===== src/rtl/draw_card_ctrl_pkg.sv =====
// Shared board geometry, card codes, hand-field addressing and state encoding
// for the hand-draw controller.
package draw_card_ctrl_pkg;

  localparam int ROWS       = 8;
  localparam int COLS       = 18;
  localparam int CODE_W     = 6;
  localparam int MAP_BITS   = ROWS * COLS * CODE_W;
  localparam int HAND_SLOTS = 36;
  localparam int HAND_BASE  = MAP_BITS - HAND_SLOTS * CODE_W;

  localparam logic [5:0]        LAST_SLOT = 6'(HAND_SLOTS - 1);
  localparam logic [CODE_W-1:0] NO_CARD   = 6'd54;
  localparam logic [6:0]        DECK_SIZE = 7'd106;

  typedef enum logic [2:0] {
    S_IDLE  = 3'd0,
    S_FETCH = 3'd1,
    S_LATCH = 3'd2,
    S_SCAN  = 3'd3,
    S_WRITE = 3'd4,
    S_DONE  = 3'd5,
    S_FAIL  = 3'd6
  } state_t;

  // Hand position 0 is the lowest field of the hand region; 35 is the map MSBs.
  function automatic int hand_lsb(input int p);
    return HAND_BASE + p * CODE_W;
  endfunction

endpackage


===== src/rtl/draw_card_ctrl_hand_slot_mux.sv =====
// Combinational 36:1 selector returning the 6-bit hand field at pos.
// Out-of-range positions read as code 0 (occupied), so they never look empty.
module hand_slot_mux
  import draw_card_ctrl_pkg::*;
(
  input  logic [MAP_BITS-1:0] map,
  input  logic [5:0]          pos,
  output logic [CODE_W-1:0]   field
);

  // Only the hand region is decoded; the rest of the map is folded into a sink.
  logic unused_low_map;
  assign unused_low_map = ^map[HAND_BASE-1:0];

  always_comb begin
    field = '0;
    for (int p = 0; p < HAND_SLOTS; p++) begin
      if (pos == 6'(p)) begin
        field = map[hand_lsb(p) +: CODE_W];
      end
    end
  end

endmodule


===== src/rtl/draw_card_ctrl.sv =====
// Draws 1-3 deck cards into the lowest empty hand slots, one map write per card.
// A card is consumed only when written; the scan resumes after the last written slot.
module draw_card_ctrl
  import draw_card_ctrl_pkg::*;
(
  input  logic                clk,
  input  logic                rst,
  input  logic                interboard_rst,
  input  logic                draw_req,
  input  logic [1:0]          draw_num,
  input  logic [MAP_BITS-1:0] map,
  output logic [6:0]          deck_addr,
  input  logic [5:0]          deck_card,
  output logic                wr_en,
  output logic [5:0]          wr_pos,
  output logic [5:0]          wr_card,
  output logic                busy,
  output logic                done,
  output logic                fail,
  output logic [1:0]          placed,
  output logic [6:0]          deck_remain
);

  state_t      state_q, state_d;
  logic [6:0]  deck_ptr_q, deck_ptr_d;
  logic [5:0]  scan_pos_q, scan_pos_d;
  logic [1:0]  remaining_q, remaining_d;
  logic [1:0]  placed_q, placed_d;
  logic [5:0]  card_reg_q, card_reg_d;
  logic        wr_en_q, wr_en_d;
  logic        done_q, done_d;
  logic        fail_q, fail_d;
  logic        busy_q, busy_d;
  logic [5:0]  field;

  hand_slot_mux u_hand_slot_mux (
    .map   (map),
    .pos   (scan_pos_q),
    .field (field)
  );

  always_comb begin
    state_d     = state_q;
    deck_ptr_d  = deck_ptr_q;
    scan_pos_d  = scan_pos_q;
    remaining_d = remaining_q;
    placed_d    = placed_q;
    card_reg_d  = card_reg_q;

    case (state_q)
      S_IDLE: begin
        if (draw_req) begin
          remaining_d = (draw_num == 2'd0) ? 2'd1 : draw_num;
          scan_pos_d  = '0;
          placed_d    = '0;
          state_d     = (deck_ptr_q == DECK_SIZE) ? S_FAIL : S_FETCH;
        end
      end
      S_FETCH: state_d = S_LATCH;
      S_LATCH: begin
        card_reg_d = deck_card;
        state_d    = S_SCAN;
      end
      S_SCAN: begin
        if (field == NO_CARD) begin
          state_d = S_WRITE;
        end else if (scan_pos_q == LAST_SLOT) begin
          state_d = S_FAIL;
        end else begin
          scan_pos_d = scan_pos_q + 6'd1;
        end
      end
      S_WRITE: begin
        deck_ptr_d  = (deck_ptr_q == DECK_SIZE) ? deck_ptr_q : deck_ptr_q + 7'd1;
        placed_d    = placed_q + 2'd1;
        remaining_d = remaining_q - 2'd1;
        scan_pos_d  = scan_pos_q + 6'd1;
        // Completion wins over deck/hand exhaustion when the last card lands.
        if (remaining_q == 2'd1) begin
          state_d = S_DONE;
        end else if ((deck_ptr_q + 7'd1 == DECK_SIZE) || (scan_pos_q == LAST_SLOT)) begin
          state_d = S_FAIL;
        end else begin
          state_d = S_FETCH;
        end
      end
      S_DONE:  state_d = S_IDLE;
      S_FAIL:  state_d = S_IDLE;
      default: state_d = S_IDLE;
    endcase

    wr_en_d = (state_d == S_WRITE);
    done_d  = (state_d == S_DONE);
    fail_d  = (state_d == S_FAIL);
    busy_d  = (state_d != S_IDLE);
  end

  always_ff @(posedge clk) begin
    if (rst || interboard_rst) begin
      state_q     <= S_IDLE;
      deck_ptr_q  <= '0;
      scan_pos_q  <= '0;
      remaining_q <= '0;
      placed_q    <= '0;
      card_reg_q  <= '0;
      wr_en_q     <= 1'b0;
      done_q      <= 1'b0;
      fail_q      <= 1'b0;
      busy_q      <= 1'b0;
    end else begin
      state_q     <= state_d;
      deck_ptr_q  <= deck_ptr_d;
      scan_pos_q  <= scan_pos_d;
      remaining_q <= remaining_d;
      placed_q    <= placed_d;
      card_reg_q  <= card_reg_d;
      wr_en_q     <= wr_en_d;
      done_q      <= done_d;
      fail_q      <= fail_d;
      busy_q      <= busy_d;
    end
  end

  assign deck_addr   = deck_ptr_q;
  assign deck_remain = DECK_SIZE - deck_ptr_q;
  assign wr_en       = wr_en_q;
  assign wr_pos      = scan_pos_q;
  assign wr_card     = card_reg_q;
  assign busy        = busy_q;
  assign done        = done_q;
  assign fail        = fail_q;
  assign placed      = placed_q;

endmodule


===== config.mk =====
export PLATFORM = ihp-sg13g2
export DESIGN_NAME = draw_card_ctrl
export DESIGN_NICKNAME = d
export VERILOG_FILES = /design/src/rtl/draw_card_ctrl_pkg.sv /design/src/rtl/draw_card_ctrl_hand_slot_mux.sv /design/src/rtl/draw_card_ctrl.sv
export SDC_FILE = /design/constraint.sdc
export NUM_CORES = 1
export LEC_CHECK = 0
export BUFFER_PORTS_ARGS = -buffer_cell sg13g2_buf_2
export CORE_AREA = 30 30 281 284
export DETAILED_ROUTE_END_ITERATION = 12
export DIE_AREA = 0 0 311 314
export GPL_ROUTABILITY_DRIVEN = 0
export HOLD_SLACK_MARGIN = 0.1
export SLEW_MARGIN = 10
export SYNTH_ARGS = -nofsm -noshare
export SYNTH_HDL_FRONTEND = slang
export SYNTH_SLANG_ARGS = --single-unit

===== constraint.sdc =====
create_clock -name clk -period 2.05 [get_ports clk]
set_input_delay 0.205 -clock clk [delete_from_list [all_inputs] [get_ports clk]]
set_output_delay 0.205 -clock clk [all_outputs]
set_load 0.02 [all_outputs]

==> results of run 1 <==
[layout make-up]
class | instances | area, um2
fill | 4716 | 53480
multi-input combinational | 391 | 4211
timing repair buffer | 396 | 3790
sequential | 30 | 1481
tie | 30 | 217.7
clock buffer | 9 | 212.3
inverter | 7 | 38.10
clock inverter | 2 | 10.89
antenna | 2 | 10.89
[through the flow]
step | total power [mW] | hold WS (ns) | cell area [um2] | worst slack (ns) | utilization (%)
floorplan | 0.8566 | 0.2889 | 6483 | 0.2837 | -
global placement | 1.038 | 0.2885 | 9223 | -0.1606 | 14.53
detailed placement | 1.040 | 0.2955 | 9223 | -0.1556 | 14.53
CTS | 1.567 | 0.1858 | 9731 | -0.009612 | 15.33
global route | 1.610 | 0.1856 | 9972 | -0.1537 | 15.71
finish | 1.563 | 0.2013 | 9972 | 0.001683 | 15.71
[synth_stat cells]
master and instances:
a22oi_1 77, nand4_1 45, dfrbpq_1 30, nor2_1 30, a21oi_1 26, or2_1 24
nand2_1 23, nor3_1 22, o21ai_1 19, and2_1 13, buf_4 13, nor3_2 13
nand3_1 12, buf_1 11, nor2b_1 11, nand2b_1 9, a21o_1 7, buf_8 7
inv_1 7, and3_1 5, and4_1 5, buf_2 5, nor2_2 5, xnor2_1 5
xor2_1 5, buf_16 4, nor4_2 4, or4_1 4, mux2_1 3, nand2_2 3
nand3b_1 3, nor2b_2 3, nor4_1 3, a21oi_2 2, a221oi_1 2, and2_2 2
and4_2 2, or4_2 2, nand2b_2 1, or3_1 1, tiehi 1
[routing by layer]
| metal | track usage, % | share of wire (%) | vias to the layer above |
|---|---|---|---|
| Metal1 | - | - | 2569 |
| Metal2 | 12.02 | 45 | 2598 |
| Metal3 | 9.120 | 48 | 339 |
| Metal4 | 0.4288 | 7.1 | 18 |
| Metal5 | 0.05562 | 0.51 | - |
[state kept, by name, indices dropped and copies added, names as in the netlist]
register and count:
wr_pos 6, wr_en 1, placed 2, wr_card 6, deck_addr 7, busy 1
done 1, fail 1, remaining_q 2, state_q 3
[repair_timing]
item | 4_1_cts | 5_1_grt
setup buffers | 15 | 12
resized for setup | 32 | 23
hold endpoints to repair | 0 | 0
endpoints found under the setup margin | 12 | 12
pin swaps | 24 | 23
cloned | 0 | 0
[path summary, 6_finish.rpt]
check                     startpoint                 endpoint  slack, ns  depth (start not counted)
max           wr_pos[3]$_SDFFE_PP0P_   wr_pos[3]$_SDFFE_PP0P_      0.002                         10
min reg2reg  wr_card[2]$_SDFFE_PP0P_  wr_card[2]$_SDFFE_PP0P_       0.30                          2
min                     deck_card[2]  wr_card[2]$_SDFFE_PP0P_       0.20                          3
max reg2reg   wr_pos[3]$_SDFFE_PP0P_   wr_pos[3]$_SDFFE_PP0P_      0.002                         10
[logic make-up (layout without fill, tap and decap cells)]
| logic type | after synthesis | after routing | synth area share [%] |
|---|---|---|---|
| simple gates | 245 | 245 | 39.94 |
| compound gates | 133 | 133 | 22.18 |
| other cells | 1 | 32 | 0.1158 |
| buf+inv | 47 | 414 | 11.14 |
| flops | 30 | 30 | 23.44 |
| mux | 3 | 3 | 0.8682 |
| xor+xnor | 10 | 10 | 2.315 |
[worst register-to-register path, stage by stage (launching register included)]
cell and delay (ns):
dfrbpq_2 0.20, nand2b_2 0.16, buf_2 0.13, nor4_2 0.35, a22oi_1 0.23, nand4_1 0.13, or4_1 0.11, o21ai_1 0.13
o21ai_1 0.21, a21oi_2 0.15, a21o_1 0.14
[power by group]
| group | total, mW | internal [mW] | switching [mW] |
|---|---|---|---|
| clock network | 0.524 | 0.324 | 0.197 |
| logic | 0.238 | 0.136 | 0.102 |
| registers | 0.801 | 0.799 | 0.00176 |
==> flow_summary.yaml, run 1 <==
synthesis:
  netlist.area_leader.share_pct: 23.44
  ys_ff_latch: 30
  synth_warnings: 1
  ys_types: 41
  avgSynthCellArea_um2: 13.37
  yosys.area.top_type: "dfrbpq_1"
  synthesis.area_um2: 6272
  synth_area_leaders: "dfrbpq_1 23%, a22oi_1 13%, nand4_1 7.8%"
  yosysSeqAreaShare_pct: 23.44
  synth_cells: 469
sta:
  finClkSkew_ns: 0.004320
  fin_setup_tns_ns: 0
  fmax_mhz: 488.2
  fanout_violations: 0
  period_needed_ns: 2.048
  hold_viol: 0
  rsz0062_at_grt: "true"
  period_share_pct: 99.92
  slew_viol_final: 0
  tightestPinTransition_ns: 0.3895
  max_slew_margin_pct: 84.47
  setup_viol: 0
flow_run:
  cap_violations: 0
cts:
  h-tree-depth: 3
  numCtsBuffers: 9
  cts_tree: "built"
  cts-root-buf: "buf_8"
  cts_buffer_depth: 2
  cts_hold_buf: 0
  clkLatencyLatePin_ns: 0.18
  path_clk_slew_ns: 0.03
  cts_sinks: 30
cells_and_area:
  nNetsFinal: 1741
  final_common_cell: "buf_2"
  layout-drive-gt1-share_pct: 44.62
  layout_common_cells: "285 x buf_2, 81 x buf_1, 77 x a22oi_1, 45 x nand4_1, 30 x tiehi"
  instances_no_fill: 867
  synthToLayoutAreaGrowth_pct: 58.98
grt:
  grt_pass1_vias: 5508
  grt_pass1_wl_um: 53240
  grt_usage_pct: 5.326
  grt_overflow: 0
  grt_max_degree: 9
  antenna_found_initial: 4
power_and_ir_drop:
  peakVddDrop_uv: 3010
  power_leakage_nw: 3388
  powerDensity_nw_per_um2: 156.7
detailed_routing:
  firstDrtPassIters: 5
  drtIter0Drc: 542
  routed-wl-metal4_um: 2960
  wl_metal3_um: 19780
  metal2_length_um: 18600
  drt-total-wl_um: 41550
  num_vias: 5524
  wire_per_inst_um: 47.93
  antenna_left: 0
  vias_per_cell: 6.371
  drcViolationCount: 0
floorplan:
  rows: 67
  taps: 0
  dieHeight_um: 314
  die_w_um: 311
  dieArea_um2: 97650
  start_util_pct: 9.884
  ios: 908
  core-area_um2: 63460
setup_path:
  cpMostUsedCell: "o21ai_1"
  cp.arrival_ns: 2.11
  crit_path_end_kind: "flop"
  cp_max_fo: 6
  crit_path_max_incr_delay_ns: 0.35
  crit_slowest_cell: "nor4_2"
  crit_required_ns: 2.11
  crit_family: "compound AO/OA/AOI/OAI gates"
  critical_path_class: "reg2reg"
  path_cells: "nand2b_2 > buf_2 > nor4_2 > a22oi_1 > nand4_1 > or4_1 > o21ai_1 > o21ai_1 > a21oi_2 > a21o_1"
  cp-start-kind: "flop"
  crit_buf_inv: 1
worst_hold_path:
  hold_path.class: "in2reg"
placed_design:
  placedCellCount: 831
  portBuffers: 259
  hpwl_um: 37380
outcome:
  outcome: "finished, final reports clean"
No activity file was read; power rests on OpenSTA's default activity.
==> inputs of run 2 (changes only) <==
CAP_MARGIN = 10   (was not set)
SETUP_SLACK_MARGIN = 0.3   (was not set)
==> run 2 against run 1 <==
The run now ends with setup timing unresolved. Clock skew decreased by 0.0013 ns. Hold slack improved by 0.0049 ns. Cell area decreased by 0.71%. First-iteration DRC count increased by 8.9%. Flip-flop and latch count unchanged. Final cell count decreased by 1.6%. Power increased by 1.1%. Critical path type unchanged. Largest power group unchanged.
==> flow_summary.yaml, run 2 (synthesized netlist as in run 1, its figures left out) <==
sta:
  fmax_mhz: 485.1
  period_share_pct: 100.6
  setup_viol: 5
  max_slew_margin_pct: 84.02
  fin_setup_tns_ns: -0.03107
  timing.hold.ws_ns: 0.2062
  tightestPinTransition_ns: 0.4007
  rsz0062_at_grt: "true"
  hold_viol: 0
  finClkSkew_ns: 0.002990
  setup_slack_ns: -0.01146
  period_needed_ns: 2.061
  fanout_violations: 0
  slew_viol_final: 0
setup_path:
  critical_path_class: "reg2reg"
  path_cells: "buf_2 > buf_4 > nor2b_1 > buf_4 > nand4_1 > nand4_1 > or4_2 > nor3_2 > nand4_1 > buf_4 > o21ai_1 > buf_2 > buf_1 > a21oi_1 > nor3_1"
  crit_buf_inv: 6
  worstSetupPathDepth: 15
  r2r-end: "wr_pos[0]$_SDFFE_PP0P_"
  rr_worst_depth: 15
  crit_slowest_cell: "or4_2"
  cp_max_fo: 7
  crit_path_max_incr_delay_ns: 0.29
  crit_required_ns: 2.09
  r2r-start: "wr_pos[5]$_SDFFE_PP0P_"
  cp-start-kind: "flop"
  setup.worst_path.end: "wr_pos[0]$_SDFFE_PP0P_"
  crit_path_end_kind: "flop"
  r2r_setup_slack_ns: -0.01
  crit_family: "simple AND/OR/NAND/NOR gates"
  critPathLaunch: "wr_pos[5]$_SDFFE_PP0P_"
  cp.arrival_ns: 2.10
cells_and_area:
  fill_cells: 4722
  instances_no_fill: 853
  largest_register_ff_count: 7
  layout-drive-gt1-share_pct: 45.42
  final_util_pct: 15.60
  layout_common_cells: "281 x buf_2, 77 x a22oi_1, 68 x buf_1, 45 x nand4_1, 30 x tiehi"
  synthToLayoutAreaGrowth_pct: 57.85
  regArea_um2: 1481
  final_common_cell: "buf_2"
  multiInputGateArea_um2: 4218
  nNetsFinal: 1723
grt:
  grt_usage_pct: 5.240
  antenna_found_initial: 4
  grt_pass1_wl_um: 52620
  grt_pass1_vias: 5433
  grt_max_degree: 9
  grt_overflow: 0
floorplan:
  dieArea_um2: 97650
  dieHeight_um: 314
  start_util_pct: 9.884
  core-area_um2: 63460
  taps: 0
  die_w_um: 311
  rows: 67
  ios: 908
outcome:
  violations: "setup timing"
  outcome: "complete, but fails checks"
power_and_ir_drop:
  power_mw: 1.580
  peakVddDrop_uv: 5761
  power_leakage_nw: 3389
  powerDensity_nw_per_um2: 159.5
cts:
  cts-root-buf: "buf_8"
  h-tree-depth: 3
  cts_tree: "built"
  numCtsBuffers: 9
  cts_hold_buf: 0
  clkLatencyLatePin_ns: 0.17
  path_clk_slew_ns: 0.03
  cts_sinks: 30
  cts_buffer_depth: 2
detailed_routing:
  antenna_left: 0
  drcViolationCount: 0
  drtIter0Drc: 590
  num_vias: 5495
  vias_per_cell: 6.442
  drt-total-wl_um: 40960
  wire_per_inst_um: 48.02
  firstDrtPassIters: 5
worst_hold_path:
  hold_path.class: "in2reg"
placed_design:
  placedCellCount: 810
  hpwl_um: 37060
  portBuffers: 259
flow_run:
  cap_violations: 0
-- run 2: worst min-delay path by stage --
stage	to	from	depth (start not counted)
2_1_floorplan	remaining_q[1]$_SDFFE_PP0P_	remaining_q[1]$_SDFFE_PP0P_	2
3_3_place_gp	wr_card[3]$_SDFFE_PP0P_	wr_card[3]$_SDFFE_PP0P_	2
3_5_place_dp	wr_card[1]$_SDFFE_PP0P_	wr_card[1]$_SDFFE_PP0P_	2
4_1_cts	wr_card[2]$_SDFFE_PP0P_	deck_card[2]	3
5_1_grt	wr_card[2]$_SDFFE_PP0P_	deck_card[2]	3
6_report	wr_card[2]$_SDFFE_PP0P_	deck_card[2]	3
-- run 2: layer usage --
layer   wire (um)  track usage, %  vias up
Metal1          -               -     2534
Metal2      18360           11.76     2623
Metal3      19740           9.044      326
Metal4       2720          0.4639       12
Metal5        135               0        -
-- run 2: worst min-delay path, cell delays in order --
cell     delay, ns
buf_2         0.06
nand2_1       0.03
a21oi_1       0.05
-- run 2: cell type report --
cell class	instances	share of cell area [%]
inverter	7	0.3848
timing repair buffer	378	37.18
clock buffer	14	2.511
antenna	1	0.05498
tie	30	2.199
multi-input combinational	391	42.61
clock inverter	2	0.1100
sequential	30	14.95
-- run 2: per-stage QoR --
stage	setup WS, ns	area (um2)
after CTS	-0.04692	9644
final	-0.01146	9901
after global placement	-0.1776	9083
after floorplan	0.3091	6486
after global routing	-0.1487	9901
after detailed placement	-0.2163	9083
-- run 2: report_power, final --
part	switching [mW]	internal, mW	total [mW]
clock network	0.187	0.352	0.541
logic	0.101	0.137	0.237
registers	0.00167	0.799	0.801
total	0.289	1.29	1.58
-- run 2: timing repair --
item	CTS	global route
gates resized for setup	29	28
setup endpoints to repair	12	12
pin swaps	22	27
hold endpoints to repair	0	0
setup buffers	14	12
==> inputs of run 3 (changes only) <==
CORE_AREA = 18 18 292 295   (was 30 30 281 284)
DIE_AREA = 0 0 310 313   (was 0 0 311 314)
SKIP_CTS_REPAIR_TIMING = 1   (was not set)
==> run 3 against run 2 <==
The flow still finishes with violations (setup timing). Global-route usage is 0.69 points lower. Wire length decreased by 14%. Cell area decreased by 2.6%. Clock skew is 0.0035 ns higher. Sequential power about the same. Die area fell by 0.64%. Core utilization is 2.8 points lower. Register-to-register slack lost 0.16 ns. Worst setup slack worse by 0.16 ns. Power increased by 0.83%. Critical path type unchanged. Critical endpoint is now wr_pos[1]$_SDFFE_PP0P_. Largest power group unchanged.
==> flow_summary.yaml, run 3 (synthesized netlist as in run 1, its figures left out) <==
sta:
  fmax_mhz: 450.3
  tightestPinTransition_ns: 0.4249
  period_share_pct: 108.3
  period_needed_ns: 2.221
  finClkSkew_ns: 0.006512
  fanout_violations: 0
  slew_viol_final: 0
  setup_slack_ns: -0.1710
  setup_viol: 12
  rsz0062_at_grt: "true"
  hold_viol: 0
  max_slew_margin_pct: 83.06
grt:
  grt_usage_pct: 4.552
  grt_max_degree: 9
  grt_overflow: 0
  grt_most_used_layer: "Metal2"
  grt_pass1_vias: 5319
  metal3_usage_pct: 7.493
  antenna_found_initial: 0
  use_metal2_pct: 10.21
  grt_pass1_wl_um: 47190
  use_metal4_pct: 0.8769
cts:
  cts-root-buf: "buf_8"
  cts_buffer_depth: 2
  numCtsBuffers: 9
  clkLatencyLatePin_ns: 0.17
  h-tree-depth: 3
  cts_tree: "built"
  cts_sinks: 30
  path_clk_slew_ns: 0.03
cells_and_area:
  fin_area_um2: 9640
  layout-drive-gt1-share_pct: 43.31
  fill_cells: 5675
  nNetsFinal: 1717
  final_util_pct: 12.77
  final_common_cell: "buf_2"
  synthToLayoutAreaGrowth_pct: 53.69
  largest_register_ff_count: 7
  layout_common_cells: "282 x buf_2, 77 x a22oi_1, 70 x buf_1, 45 x nand4_1"
  antennaDiodeCount: 0
flow_run:
  cap_violations: 0
setup_path:
  crit_buf_inv: 4
  crit_slowest_cell: "nor3_2"
  cpMostUsedCell: "nand4_1"
  critical_path_class: "reg2reg"
  crit_required_ns: 2.10
  cp_max_fo: 7
  crit_path_max_incr_delay_ns: 0.32
  path_cells: "buf_8 > buf_1 > nand2b_2 > buf_2 > nor3_2 > a221oi_1 > nand4_1 > or4_1 > nand4_1 > buf_4 > o21ai_1 > a21oi_2 > a21o_1"
  crit_family: "simple AND/OR/NAND/NOR gates"
  crit_path_end_kind: "flop"
  cp.arrival_ns: 2.28
  cp-start-kind: "flop"
outcome:
  outcome: "complete, but fails checks"
  violations: "setup timing"
floorplan:
  dieHeight_um: 313
  die_w_um: 310
  taps: 0
  core-area_um2: 75500
  dieArea_um2: 97030
  start_util_pct: 8.308
  ios: 908
  rows: 73
power_and_ir_drop:
  powerDensity_nw_per_um2: 165.2
  power_leakage_nw: 4150
  peakVddDrop_uv: 2108
detailed_routing:
  firstDrtPassIters: 5
  wire_per_inst_um: 41.89
  vias_per_cell: 6.364
  drtIter0Drc: 485
  num_vias: 5378
  antenna_left: 0
  drcViolationCount: 0
  drt-total-wl_um: 35400
placed_design:
  placedInstanceArea_um2: 9174
  pre_cts_ws_ns: -0.3924
  hpwl_um: 31800
  portBuffers: 259
worst_hold_path:
  hold_path.class: "in2reg"
==> run 3: stage by stage <==
step | setup TNS [ns] | hold WS (ns) | power [mW] | instances
final | -1.522 | 0.2009 | 1.593 | 845
after global routing | -3.448 | 0.1839 | 1.660 | 845
after CTS | -4.273 | 0.1789 | 1.606 | 832
after detailed placement | -4.114 | 0.2941 | 1.047 | 817
after global placement | -3.661 | 0.2890 | 1.043 | 817
after floorplan | 0 | 0.2889 | 0.8568 | 498
==> run 3: cell type report <==
type                       count  area (um2)  share of cell area (%)
clock buffer                  13       241.3                   2.503
multi-input combinational    391        4150                   43.05
inverter                       7       38.10                  0.3953
timing repair buffer         372        3504                   36.34
sequential                    30        1479                   15.34
clock inverter                 2       10.89                  0.1129
tie                           30       217.7                   2.259
==> run 3: report_power, final <==
part           total [mW]  internal [mW]  switching (mW)
logic               0.242          0.138           0.104
registers           0.801          0.799         0.00182
clock network       0.550          0.347           0.200
total                1.59           1.28           0.306
==> run 3: worst paths after layout <==
check | start | end | slack (ns) | depth (start not counted)
worst max-delay path | wr_pos[0]$_SDFFE_PP0P_ | wr_pos[1]$_SDFFE_PP0P_ | -0.17 | 13
worst min-delay path | deck_card[4] | wr_card[4]$_SDFFE_PP0P_ | 0.20 | 3
worst max register to register | wr_pos[0]$_SDFFE_PP0P_ | wr_pos[1]$_SDFFE_PP0P_ | -0.17 | 13
worst min register to register | wr_card[0]$_SDFFE_PP0P_ | wr_card[0]$_SDFFE_PP0P_ | 0.30 | 2
==> run 3: worst register-to-register path: stages, from the launching register on <==
cell	delay [ns]
dfrbpq_2	0.20
buf_8	0.08
buf_1	0.07
nand2b_2	0.13
buf_2	0.15
nor3_2	0.32
a221oi_1	0.17
nand4_1	0.08
or4_1	0.09
nand4_1	0.21
buf_4	0.14
o21ai_1	0.16
a21oi_2	0.15
a21o_1	0.14
==> run 3: routing by layer <==
| layer | vias to the layer above | routed length, um |
|---|---|---|
| Metal5 | - | 81 |
| Metal4 | 13 | 3422 |
| Metal3 | 335 | 16410 |
| Metal2 | 2511 | 15490 |
| Metal1 | 2519 | - |
